$ cat src/rtl/uo_pad_arbiter.sv
// Arbitrates NREQ 16-bit requesters onto one strobed 17-bit pad word (IDLE -> DRIVE -> GAP).
// Define UO_ARB_ROUNDROBIN_EN for round-robin arbitration; the default build is fixed priority, lowest index wins.
module uo_pad_arbiter #(
   parameter int NREQ        = 4,
   parameter int HOLD_CYCLES = 4
) (
   input  logic                      clk_i,
   input  logic                      rst_ni,
   input  logic                      en_i,
   input  logic [NREQ-1:0]           req_valid_i,
   input  logic [NREQ*16-1:0]        req_data_i,
   output logic [NREQ-1:0]           req_ready_o,
   output logic [16:0]               uo_CORE2PAD,
   output logic [$clog2(NREQ)-1:0]   grant_id_o,
   output logic                      busy_o
);
   localparam int IDW = $clog2(NREQ);
   localparam int CW  = $clog2(HOLD_CYCLES + 1);

   typedef enum logic [1:0] {
      IDLE  = 2'd0,
      DRIVE = 2'd1,
      GAP   = 2'd2
   } state_t;

   state_t          r_state;
   logic [CW-1:0]   r_cnt;
   logic [16:0]     r_pad;
   logic [IDW-1:0]  r_grant;
   logic            r_busy;

   logic            w_accept;
   logic            w_found;
   logic [IDW-1:0]  w_win;
   logic [IDW-1:0]  w_cand;
   logic [15:0]     w_data;
   logic [NREQ-1:0] w_ready;
   int              w_base;

`ifdef UO_ARB_ROUNDROBIN_EN
   logic [IDW-1:0]  r_ptr;
`endif

   // Requester index k positions after base, wrapping at NREQ.
   function automatic logic [IDW-1:0] rotate_idx(input int base, input int k);
      int s;
      s = base + k;
      if (s >= NREQ) begin
         s = s - NREQ;
      end else begin
         s = s;
      end
      return IDW'(s);
   endfunction

   // Winner search, winner data mux and one-hot ready (combinational).
   always_comb begin
`ifdef UO_ARB_ROUNDROBIN_EN
      w_base = int'(r_ptr);
`else
      w_base = 0;
`endif
      w_found = 1'b0;
      w_win   = '0;
      w_cand  = '0;
      for (int k = 0; k < NREQ; k++) begin
         w_cand = rotate_idx(w_base, k);
         if (!w_found && req_valid_i[w_cand]) begin
            w_found = 1'b1;
            w_win   = w_cand;
         end else begin
            w_found = w_found;
         end
      end
      w_data = 16'h0000;
      for (int k = 0; k < NREQ; k++) begin
         if (w_win == IDW'(k)) begin
            w_data = req_data_i[16*k +: 16];
         end else begin
            w_data = w_data;
         end
      end
      w_accept = (r_state == IDLE) && en_i && w_found;
      w_ready  = '0;
      if (w_accept) begin
         w_ready[w_win] = 1'b1;
      end else begin
         w_ready = '0;
      end
   end

   // Pad FSM: load on transfer, hold strobe HOLD_CYCLES cycles, one strobe-low gap cycle.
   always_ff @(posedge clk_i or negedge rst_ni) begin
      if (!rst_ni) begin
         r_state <= IDLE;
         r_cnt   <= '0;
         r_pad   <= 17'h0_0000;
         r_grant <= '0;
         r_busy  <= 1'b0;
      end else begin
         case (r_state)
            IDLE: begin
               if (w_accept) begin
                  r_pad   <= {1'b1, w_data};
                  r_grant <= w_win;
                  r_cnt   <= CW'(HOLD_CYCLES);
                  r_busy  <= 1'b1;
                  r_state <= DRIVE;
               end else begin
                  r_state <= IDLE;
               end
            end
            DRIVE: begin
               if (r_cnt == CW'(1)) begin
                  r_pad[16] <= 1'b0;
                  r_cnt     <= '0;
                  r_state   <= GAP;
               end else begin
                  r_cnt <= r_cnt - CW'(1);
               end
            end
            GAP: begin
               r_busy  <= 1'b0;
               r_state <= IDLE;
            end
            default: begin
               r_pad[16] <= 1'b0;
               r_cnt     <= '0;
               r_busy    <= 1'b0;
               r_state   <= IDLE;
            end
         endcase
      end
   end

`ifdef UO_ARB_ROUNDROBIN_EN
   // Priority pointer moves to the requester after the winner, only on a transfer.
   always_ff @(posedge clk_i or negedge rst_ni) begin
      if (!rst_ni) begin
         r_ptr <= '0;
      end else if (w_accept) begin
         r_ptr <= (w_win == IDW'(NREQ - 1)) ? '0 : (w_win + IDW'(1));
      end else begin
         r_ptr <= r_ptr;
      end
   end
`endif

   assign req_ready_o = w_ready;
   assign uo_CORE2PAD = r_pad;
   assign grant_id_o  = r_grant;
   assign busy_o      = r_busy;

endmodule

$ cat config.mk
export PLATFORM = asap7
export DESIGN_NAME = uo_pad_arbiter
export DESIGN_NICKNAME = d
export VERILOG_FILES = /design/src/rtl/uo_pad_arbiter.sv
export SDC_FILE = /design/constraint.sdc
export NUM_CORES = 1
export LEC_CHECK = 0
export ABC_AREA = 0
export BUFFER_PORTS_ARGS = -buffer_cell BUFx2_ASAP7_75t_R
export CAP_MARGIN = 10
export CORE_MARGIN = 1.2
export CORE_UTILIZATION = 40
export CORNER = WC
export DETAILED_ROUTE_END_ITERATION = 7
export PLACE_DENSITY = 0.76
export SYNTH_ARGS = -nofsm -noshare
export SYNTH_HDL_FRONTEND = slang
export SYNTH_SLANG_ARGS = --single-unit
$ cat constraint.sdc
# times in ps, capacitances in fF
create_clock -name clk_i -period 480 [get_ports clk_i]
set_input_delay 24 -clock clk_i [delete_from_list [all_inputs] [get_ports clk_i]]
set_output_delay 24 -clock clk_i [all_outputs]
set_load 2 [all_outputs]
==> flow_summary_export.csv, run 1 <==
group,metric,value,unit
synthesis,synth_area_leaders,"DFFASRHQNx1 35%, AND2x2 11%, OA22x2 8.1%",
floorplan,die-area,113,µm²
route,firstDrtPassIters,4,
run_status,status,"completed",
clock_network,cts_tree,"done",
clock_network,root_buffer,"BUFx2",
floorplan,pin_count,95,
pwr,p_leak,0.350,µW
clock_network,cts_resized,0,
timing,post-route-period-util,0.814,
global_route,grt_pass1_wl,1.12,mm
pwr,finalPower,255,µW
timing,fin_crit,391,ps
placed_design,routabilityCongestion,0.570,
global_route,track_usage,0.0780,
pwr,p_clk_frac,0.081,
timing,setup_ws,89.3,ps
setup_path,cp_data_required_time,528,ps
placed_design,dp_hpwl,566,µm
pwr,power_frac_seq,0.380,
synthesis,syn_area,27.1,µm²
route,num_vias,2473,
timing,setup_violations,0,
setup_path,arrival,439,ps
setup_path,worstSetupEndpointType,"flip-flop",
run,drv_cap,0,
floorplan,design.core.area,63.8,µm²
final_layout,areaGrowthSynthToFinish,33.0,%
route,wl_per_cell,1.91,µm
timing,tns,0,ps
timing,fmax,2560,MHz
clock_network,clk_latency,73,ps
clock_network,clk_pin_slew,63,ps
route,drc_errors,0,
clock_network,cts_sinks,25,
floorplan,chipWidth,10.6,µm
timing,hold_violations,0,
timing,finClkSkew,7.17,ps
clock_network,cts.hold.buffers_added,4,
hold_path,hold_class,"in2reg",
final_layout,fillers,375,
route,viasPerCell,6.58,
synthesis,yosysUniqueCellTypes,30,
synthesis,seq_area_frac_synth,0.350,
pwr,power_frac_comb,0.539,
floorplan,rows,29,
pwr,p_int,164,µW
timing,rsz0062_at_grt,"false",
setup_path,path_class,"reg2reg",
synthesis,syn_avg_cell_area,0.134,µm²
route,ant_nets,0,
pwr,max-vdd-ir-drop,1.72,mV
synthesis,ys_ff_latch,25,
placed_design,dp_slack,87.2,ps
floorplan,start_util,0.424,
clock_network,clk_path_buf_depth,2,
global_route,overflow,0,
global_route,grt_pass1_vias,2488,
timing,report.final.slew_viol_count,0,
placed_design,io_buffers,94,
pwr,powerDensity,7070,mW/mm²
synthesis,postSynthCellCount,202,
setup_path,cp_max_fo,19,
setup_path,start_kind,"flip-flop",
synthesis,yosys.area.top_type_share,0.350,
final_layout,fin_nets,390,
global_route,grt_max_degree,26,
pwr,p_sw,89.7,µW
pwr,sw_frac_of_total,0.352,
floorplan,die_y,10.6,µm
synthesis,yosys_warnings,1,
timing,holdWs,6.16,ps
clock_network,post-cts-setup-buffers,0,
timing,tightest_slew,201,ps
route,routed_wl,718,µm
synthesis,synth_largest_area_cell,"DFFASRHQNx1",
clock_network,cts_made_buffers,3,
final_layout,drive_gt1_frac,0.557,
route,drtIter0Drc,57,
clock_network,ctsHtreeMaxLevel,1,
timing,relSlewSlack,0.373,
final_layout,diodes,0,
stage by stage:
stage / std cells / cell area, µm² / utilization
6_report: 376 / 36.0 / 0.564
5_1_grt: 376 / 36.0 / 0.564
4_1_cts: 371 / 35.7 / 0.559
3_5_place_dp: 363 / 35.1 / 0.549
3_3_place_gp: 363 / 35.1 / 0.549
2_1_floorplan: 226 / 28.1 / -
synth_stat cells (all sizes together):
master / instances
AND2: 34
INV: 29
DFFASRHQN: 25
AO21: 21
BUF: 17
AO32: 16
AO221: 15
OA22: 15
AND3: 7
AOI21: 3
NOR2: 3
OA211: 3
OA21: 2
OAI21: 2
OR2: 2
OR3: 2
AND4: 1
AO22: 1
AOI211: 1
AOI22: 1
TIEHI: 1
XNOR2: 1
cell type report:
type / instances / area, µm² / area share
tie: 25 / 1.09 / 0.0304
sequential: 25 / 9.48 / 0.263
clock buffer: 4 / 0.292 / 0.00809
multi-input combinational: 130 / 14.6 / 0.404
inverter: 29 / 1.27 / 0.0352
tap: 58 / 1.69 / 0.0469
timing repair buffer: 105 / 7.65 / 0.212
power groups by stage:
stage                     registers (µW)  logic, µW  clock network [µW]
final                               96.8        137                20.5
after global routing                98.5        145                22.7
after CTS                           96.9        138                21.0
after detailed placement            98.6        137                   0
after global placement              98.2        136                   0
after floorplan                     97.2        106                   0
worst max-delay path, stage by stage (launching register included):
cell and delay, ps:
DFFASRHQNx1 130, AND3x4 69, OA21x2 64, OA211x2 79
AOI22x1 22
path summary, 6_finish.rpt:
kind | start | slack, ps | cells past startpoint | to
setup reg to reg | r_state[0] | 89 | 4 | uo_CORE2PAD[0]
hold / removal | req_data_i[0] | 6 | 4 | uo_CORE2PAD[0]
max in group asynchronous | rst_ni | 422 | 3 | uo_CORE2PAD[4]
setup / recovery | r_state[0] | 89 | 4 | uo_CORE2PAD[0]
hold reg to reg | uo_CORE2PAD[0] | 82 | 1 | uo_CORE2PAD[0]
min in group asynchronous | rst_ni | 10 | 3 | uo_CORE2PAD[10]
flip-flops by register name (all words and copies together), names as in the netlist:
signal	count
grant_id_o	2
r_cnt	3
busy_o	1
uo_CORE2PAD	17
r_state	2
cell families (layout without fill, tap and decap cells):
family                    Yosys count  after routing  share of synthesized area
and+or+nand+nor                    49             49                      0.170
AOI/OAI and AO/OA                  80             80                      0.362
xor gates and xnor gates            1              1                    0.00592
DFF                                25             25                      0.350
buffers and inverters              46            138                      0.111
other                               1             25                    0.00161
layer usage:
layer	vias to the layer above	GRT usage	routed length, µm
M5	0	0.0516	84
M3	212	0.151	332
M2	1251	0.150	217
M4	71	0.0310	84
M1	939	-	-
M6	0	0	0
M7	-	0	0
layout by cell type (no fill, tap or decap), types with 3 or more instances in the layout:
| cell | Yosys | final |
|---|---|---|
| AND2x2 | 34 | 34 |
| AND3x1 | 6 | 6 |
| AO21x1 | 21 | 21 |
| AO221x1 | 7 | 7 |
| AO221x2 | 8 | 8 |
| AO32x1 | 16 | 16 |
| AOI21x1 | 3 | 3 |
| BUFx2 | 8 | 109 |
| DFFASRHQNx1 | 25 | 25 |
| INVx1 | 29 | 29 |
| OA211x2 | 3 | 3 |
| OA22x2 | 15 | 15 |
| TIEHIx1 | 1 | 25 |
Power figures use the tool's default switching activity.
==> inputs of run 2 (changes only) <==
==> constraint.sdc (replaced) <==
# times in ps, capacitances in fF
create_clock -name clk_i -period 370 [get_ports clk_i]
set_input_delay 18.5 -clock clk_i [delete_from_list [all_inputs] [get_ports clk_i]]
set_output_delay 18.5 -clock clk_i [all_outputs]
set_load 2 [all_outputs]
==> run 2 against run 1 <==
Net effect:
- clock-buffer cell count unchanged
- sequential power increased by 28%
- critical path depth decreased by 1
- utilization increased by 3.2 points
- die area unchanged
- the run now ends with hold timing unresolved
- largest cell class unchanged
- critical path type is now reg2out
- cell area increased by 5.6%
- hold slack got worse by 6.6 ps
- final cell count increased by 6.6%
- clock power increased by 70%
- sequential cell count unchanged
==> flow_summary_export.csv, run 2 (synthesized netlist as in run 1, its figures left out) <==
group,metric,value,unit
pwr,p_leak,0.381,µW
floorplan,die_y,10.6,µm
setup_path,arrival,324,ps
final_layout,layout_common_cells,"131 x BUFx2, 34 x AND2x2, 29 x INVx1",
global_route,track_usage,0.0818,
final_layout,final_common_cell,"BUFx2",
setup_path,cp_max_fo,10,
route,drc_errors,0,
pwr,powerDensity,9140,mW/mm²
final_layout,largest_reg_flops,17,
clock_network,cts_tree,"done",
final_layout,diodes,0,
clock_network,clk_latency,76,ps
setup_path,startpoint,"r_state[0]",
clock_network,ctsHtreeMaxLevel,1,
timing,fmax,2920,MHz
setup_path,cp_data_required_time,352,ps
global_route,grt_pass1_vias,2572,
global_route,grt_max_degree,26,
timing,hold_violations,1,
route,routed_wl,779,µm
global_route,grt_pass1_wl,1.17,mm
setup_path,ff2ff_path_depth,4,
setup_path,rr_startpoint,"r_state[0]",
clock_network,clk_path_buf_depth,2,
final_layout,drive_gt1_frac,0.586,
setup_path,worstSetupEndpointType,"primary output",
timing,setup_violations,0,
final_layout,final_util,0.596,
route,wl_per_cell,1.94,µm
placed_design,io_buffers,94,
timing,post-route-period-util,0.927,
timing,tightest_slew,173,ps
placed_design,routabilityCongestion,0.547,
route,ant_nets,0,
timing,relSlewSlack,0.460,
route,num_vias,2624,
timing,tns,0,ps
setup_path,critPathMaxStageDelay,112,ps
placed_design,dp_hpwl,593,µm
run_status,status,"complete, but fails checks",
route,firstDrtPassIters,4,
final_layout,fin_nets,415,
hold_path,hold_class,"in2async",
timing,rsz0062_at_grt,"false",
timing,fin_crit,343,ps
clock_network,clk_pin_slew,70,ps
global_route,overflow,0,
floorplan,rows,29,
setup_path,start_kind,"flip-flop",
clock_network,cts_resized,0,
setup_path,reg2reg_to,"uo_CORE2PAD[7]",
timing,report.final.slew_viol_count,0,
clock_network,root_buffer,"BUFx2",
floorplan,start_util,0.424,
setup_path,path_class,"reg2out",
pwr,finalPower,348,µW
run,drv_cap,0,
clock_network,post-cts-setup-buffers,0,
clock_network,cts_made_buffers,3,
timing,holdWs,-0.469,ps
setup_path,slowest_stage,"DFFASRHQNx1",
run_status,violations,"hold timing",
setup_path,worstPathCellList,"AND3x4, AND2x2, BUFx2",
floorplan,die-area,113,µm²
setup_path,ff2ff_setup_slack,28,ps
route,viasPerCell,6.54,
route,drtIter0Drc,48,
clock_network,cts_sinks,25,
timing,finClkSkew,8.95,ps
floorplan,pin_count,95,
final_layout,areaGrowthSynthToFinish,40.4,%
pwr,max-vdd-ir-drop,2.42,mV
floorplan,design.core.area,63.8,µm²
floorplan,chipWidth,10.6,µm
run 2: cell count changes in the layout (fill, tap and decap cells not counted):
cell / delta
OAI21x1: +1
BUFx3: +1
BUFx2: +22
BUFx10: +1
run 2: area by class of cell:
cell class	instances	area, µm²
Tie cell	25	1.09
Sequential cell	25	9.48
Clock buffer	4	0.423
Multi-Input combinational cell	131	14.7
Fill cell	357	25.8
Inverter	29	1.27
Tap cell	58	1.69
Timing Repair Buffer	129	9.42
run 2: worst max-delay path by stage:
stage	to	slack [ps]	cells past startpoint
after CTS	uo_CORE2PAD[3]	4	4
after global routing	req_ready_o[0]	13	3
after floorplan	uo_CORE2PAD[0]	5	6
after detailed placement	uo_CORE2PAD[3]	14	5
after global placement	uo_CORE2PAD[8]	17	5
final	req_ready_o[0]	27	3
run 2: what timing repair did:
item | CTS | global route
setup endpoints to repair | 0 | 6
hold buffers | 23 | 2
hold endpoints to repair | 41 | 2
run 2: layer usage:
metal / global-route usage / up-vias / wire length (µm)
M1: - / 991 / -
M3: 0.160 / 230 / 360
M6: 0 / 0 / 0
M7: 0 / - / 0
M5: 0.0557 / 0 / 94
M4: 0.0235 / 76 / 81
M2: 0.162 / 1327 / 244
run 2: per-stage QoR:
| step | worst slack [ps] | instance area [µm²] | cells | hold WS [ps] |
|---|---|---|---|---|
| finish | 27.1 | 38.0 | 401 | -0.469 |
| global route | 13.4 | 38.0 | 401 | 2.23 |
| CTS | 4.09 | 37.8 | 398 | 1.34 |
| detailed placement | 14.1 | 35.7 | 371 | 57.5 |
| global placement | 17.2 | 35.7 | 371 | 57.7 |
| floorplan | 4.92 | 28.1 | 226 | -9.75 |
run 2: where the power goes:
group | internal [µW] | switching, µW | leakage, µW
logic | 101 | 87.9 | 0.309
registers | 110 | 13.5 | 0.0641
clock network | 15.5 | 19.4 | 0.00707
total | 227 | 121 | 0.381
run 2: critical path, delay by kind of cell, from the launching register on:
family,cells,cell delay (ps)
AND/OR/NAND/NOR,2,100
flip-flops,1,112
buffers and inverters,1,34
==> inputs of run 3 (changes only) <==
--- a/config.mk
+++ b/config.mk
@@ -12,7 +12,7 @@
 export CORE_UTILIZATION = 40
 export CORNER = WC
 export DETAILED_ROUTE_END_ITERATION = 7
-export PLACE_DENSITY = 0.76
+export PLACE_DENSITY = 0.7
 export SYNTH_ARGS = -nofsm -noshare
 export SYNTH_HDL_FRONTEND = slang
 export SYNTH_SLANG_ARGS = --single-unit
==> run 3 against run 2 <==
Net effect:
- the run now ends clean
- critical path depth rose by 1
- total power decreased by 2.6%
- first-iteration DRC count grew 38%
- largest power group unchanged
- cell area shrank 1.0%
- setup slack lost 19 ps
- routed wire length down 0.39%
- clock-buffer cell count did not move
- non-clock buffer count shrank 3
- sequential power is essentially flat
- sequential share of layout area up 0.26 points
- combinational power barely moved
==> flow_summary_export.csv, run 3 (synthesized netlist as in run 1, its figures left out) <==
group,metric,value,unit
final_layout,fin_nets,411,
placed_design,placed_area,35.7,µm²
clock_network,clk_pin_slew,66,ps
timing,fin_crit,361,ps
pwr,finalPower,339,µW
route,drt-m2-wl,248,µm
placed_design,dp_hpwl,589,µm
route,wl_per_cell,1.95,µm
route,routed_wl,776,µm
route,firstDrtPassIters,4,
final_layout,largest_reg_flops,17,
floorplan,pin_count,95,
clock_network,post-cts-setup-buffers,0,
timing,relSlewSlack,0.360,
floorplan,design.core.area,63.8,µm²
setup_path,cp_max_fo,18,
setup_path,arrival,414,ps
run_status,status,"completed",
pwr,p_clk_frac,0.082,
timing,rsz0062_at_grt,"false",
clock_network,root_buffer,"BUFx2",
setup_path,critPathMaxStageDelay,109,ps
route,wl_m4,83,µm
hold_path,hold_class,"in2async",
clock_network,cts_made_buffers,3,
clock_network,cts_tree,"done",
final_layout,areaGrowthSynthToFinish,39.0,%
global_route,track_usage,0.0832,
clock_network,cts_sinks,25,
pwr,powerDensity,9000,mW/mm²
global_route,grt_pass1_vias,2601,
route,drtIter0Drc,66,
final_layout,design_area,37.6,µm²
setup_path,worstSetupEndpointType,"flip-flop",
final_layout,fillers,390,
timing,finClkSkew,8.03,ps
pwr,power_frac_comb,0.551,
route,dr_wl_m3,356,µm
clock_network,cts.hold.buffers_added,18,
final_layout,regArea,9.48,µm²
timing,setup_violations,0,
final_layout,final_common_cell,"BUFx2",
clock_network,cts_resized,0,
pwr,p_leak,0.377,µW
setup_path,slowest_stage,"DFFASRHQNx1",
final_layout,layout_common_cells,"128 x BUFx2, 34 x AND2x2, 29 x INVx1",
clock_network,clk_latency,76,ps
pwr,max-vdd-ir-drop,2.23,mV
route,drc_errors,0,
setup_path,cp_data_required_time,423,ps
placed_design,routabilityCongestion,0.553,
global_route,grt_pass1_wl,1.20,mm
final_layout,fin_cells,397,
pwr,p_int,219,µW
route,viasPerCell,6.58,
timing,tightest_slew,205,ps
setup_path,path_class,"reg2reg",
setup_path,start_kind,"flip-flop",
pwr,sw_frac_of_total,0.354,
timing,report.final.slew_viol_count,0,
floorplan,chipWidth,10.6,µm
setup_path,worstPathCellList,"AND3x4, OAI21x1, AO221x2, OA22x2",
timing,hold_violations,0,
floorplan,die-area,113,µm²
clock_network,ctsHtreeMaxLevel,1,
floorplan,rows,29,
timing,post-route-period-util,0.977,
timing,tns,0,ps
route,num_vias,2613,
pwr,power_frac_seq,0.366,
final_layout,drive_gt1_frac,0.584,
run,drv_cap,0,
final_layout,multiInputGateArea,14.6,µm²
pwr,p_sw,120,µW
global_route,overflow,0,
placed_design,place_inst,370,
route,ant_nets,0,
global_route,grt_max_degree,26,
clock_network,clk_path_buf_depth,2,
timing,fmax,2770,MHz
placed_design,io_buffers,94,
floorplan,start_util,0.424,
final_layout,diodes,0,
floorplan,die_y,10.6,µm
-- run 3: changes by cell type in the layout (fill, tap and decap cells not counted), sizes merged --
cell   change
OAI21      -1
BUF        -3
-- run 3: worst paths after layout --
path | start | to | slack [ps] | cells past startpoint
worst max-delay path | r_state[0] | uo_CORE2PAD[7] | 9 | 4
worst min-delay path | rst_ni | uo_CORE2PAD[10] | 6 | 3
worst max register to register | r_state[0] | uo_CORE2PAD[7] | 9 | 4
worst min register to register | grant_id_o[1] | grant_id_o[1] | 97 | 3
max in group asynchronous | rst_ni | grant_id_o[0] | 319 | 3
min in group clk_i | req_data_i[11] | uo_CORE2PAD[11] | 7 | 3
-- run 3: worst max-delay path: cells and delay by family (launching register included) --
kind / cells / cell delay [ps]
simple gates: 1 / 60
compound gates: 3 / 167
flops: 1 / 109
-- run 3: per-layer routing --
metal  track usage  vias to the layer above  share of wire
M5          0.0565                        0           0.11
M2           0.167                     1352           0.32
M7               0                        -              0
M1               -                      981              -
M6               0                        0              0
M3           0.160                      204           0.46
M4          0.0253                       76           0.11
-- run 3: power groups by stage --
stage          registers [µW]  clock network [µW]  logic (µW)
6_report                  124                27.9         187
5_1_grt                   126                29.5         197
4_1_cts                   124                27.5         187
3_5_place_dp              127                   0         182
3_3_place_gp              126                   0         181
2_1_floorplan             126                   0         137
-- run 3: cell type report --
cell class / count / area share
Tie cell: 25 / 0.0290
Multi-Input combinational cell: 130 / 0.387
Inverter: 29 / 0.0337
Sequential cell: 25 / 0.252
Clock buffer: 4 / 0.00775
Timing Repair Buffer: 126 / 0.246
Tap cell: 58 / 0.0449
-- run 3: metrics by stage --
stage / worst slack [ps] / hold WS (ps) / util
6_report: 8.59 / 5.83 / 0.590
5_1_grt: 1.08 / 4.55 / 0.590
4_1_cts: 11.8 / 0.0615 / 0.584
3_5_place_dp: 5.00 / 57.0 / 0.559
3_3_place_gp: 9.56 / 58.3 / 0.559
2_1_floorplan: 4.92 / -9.75 / -
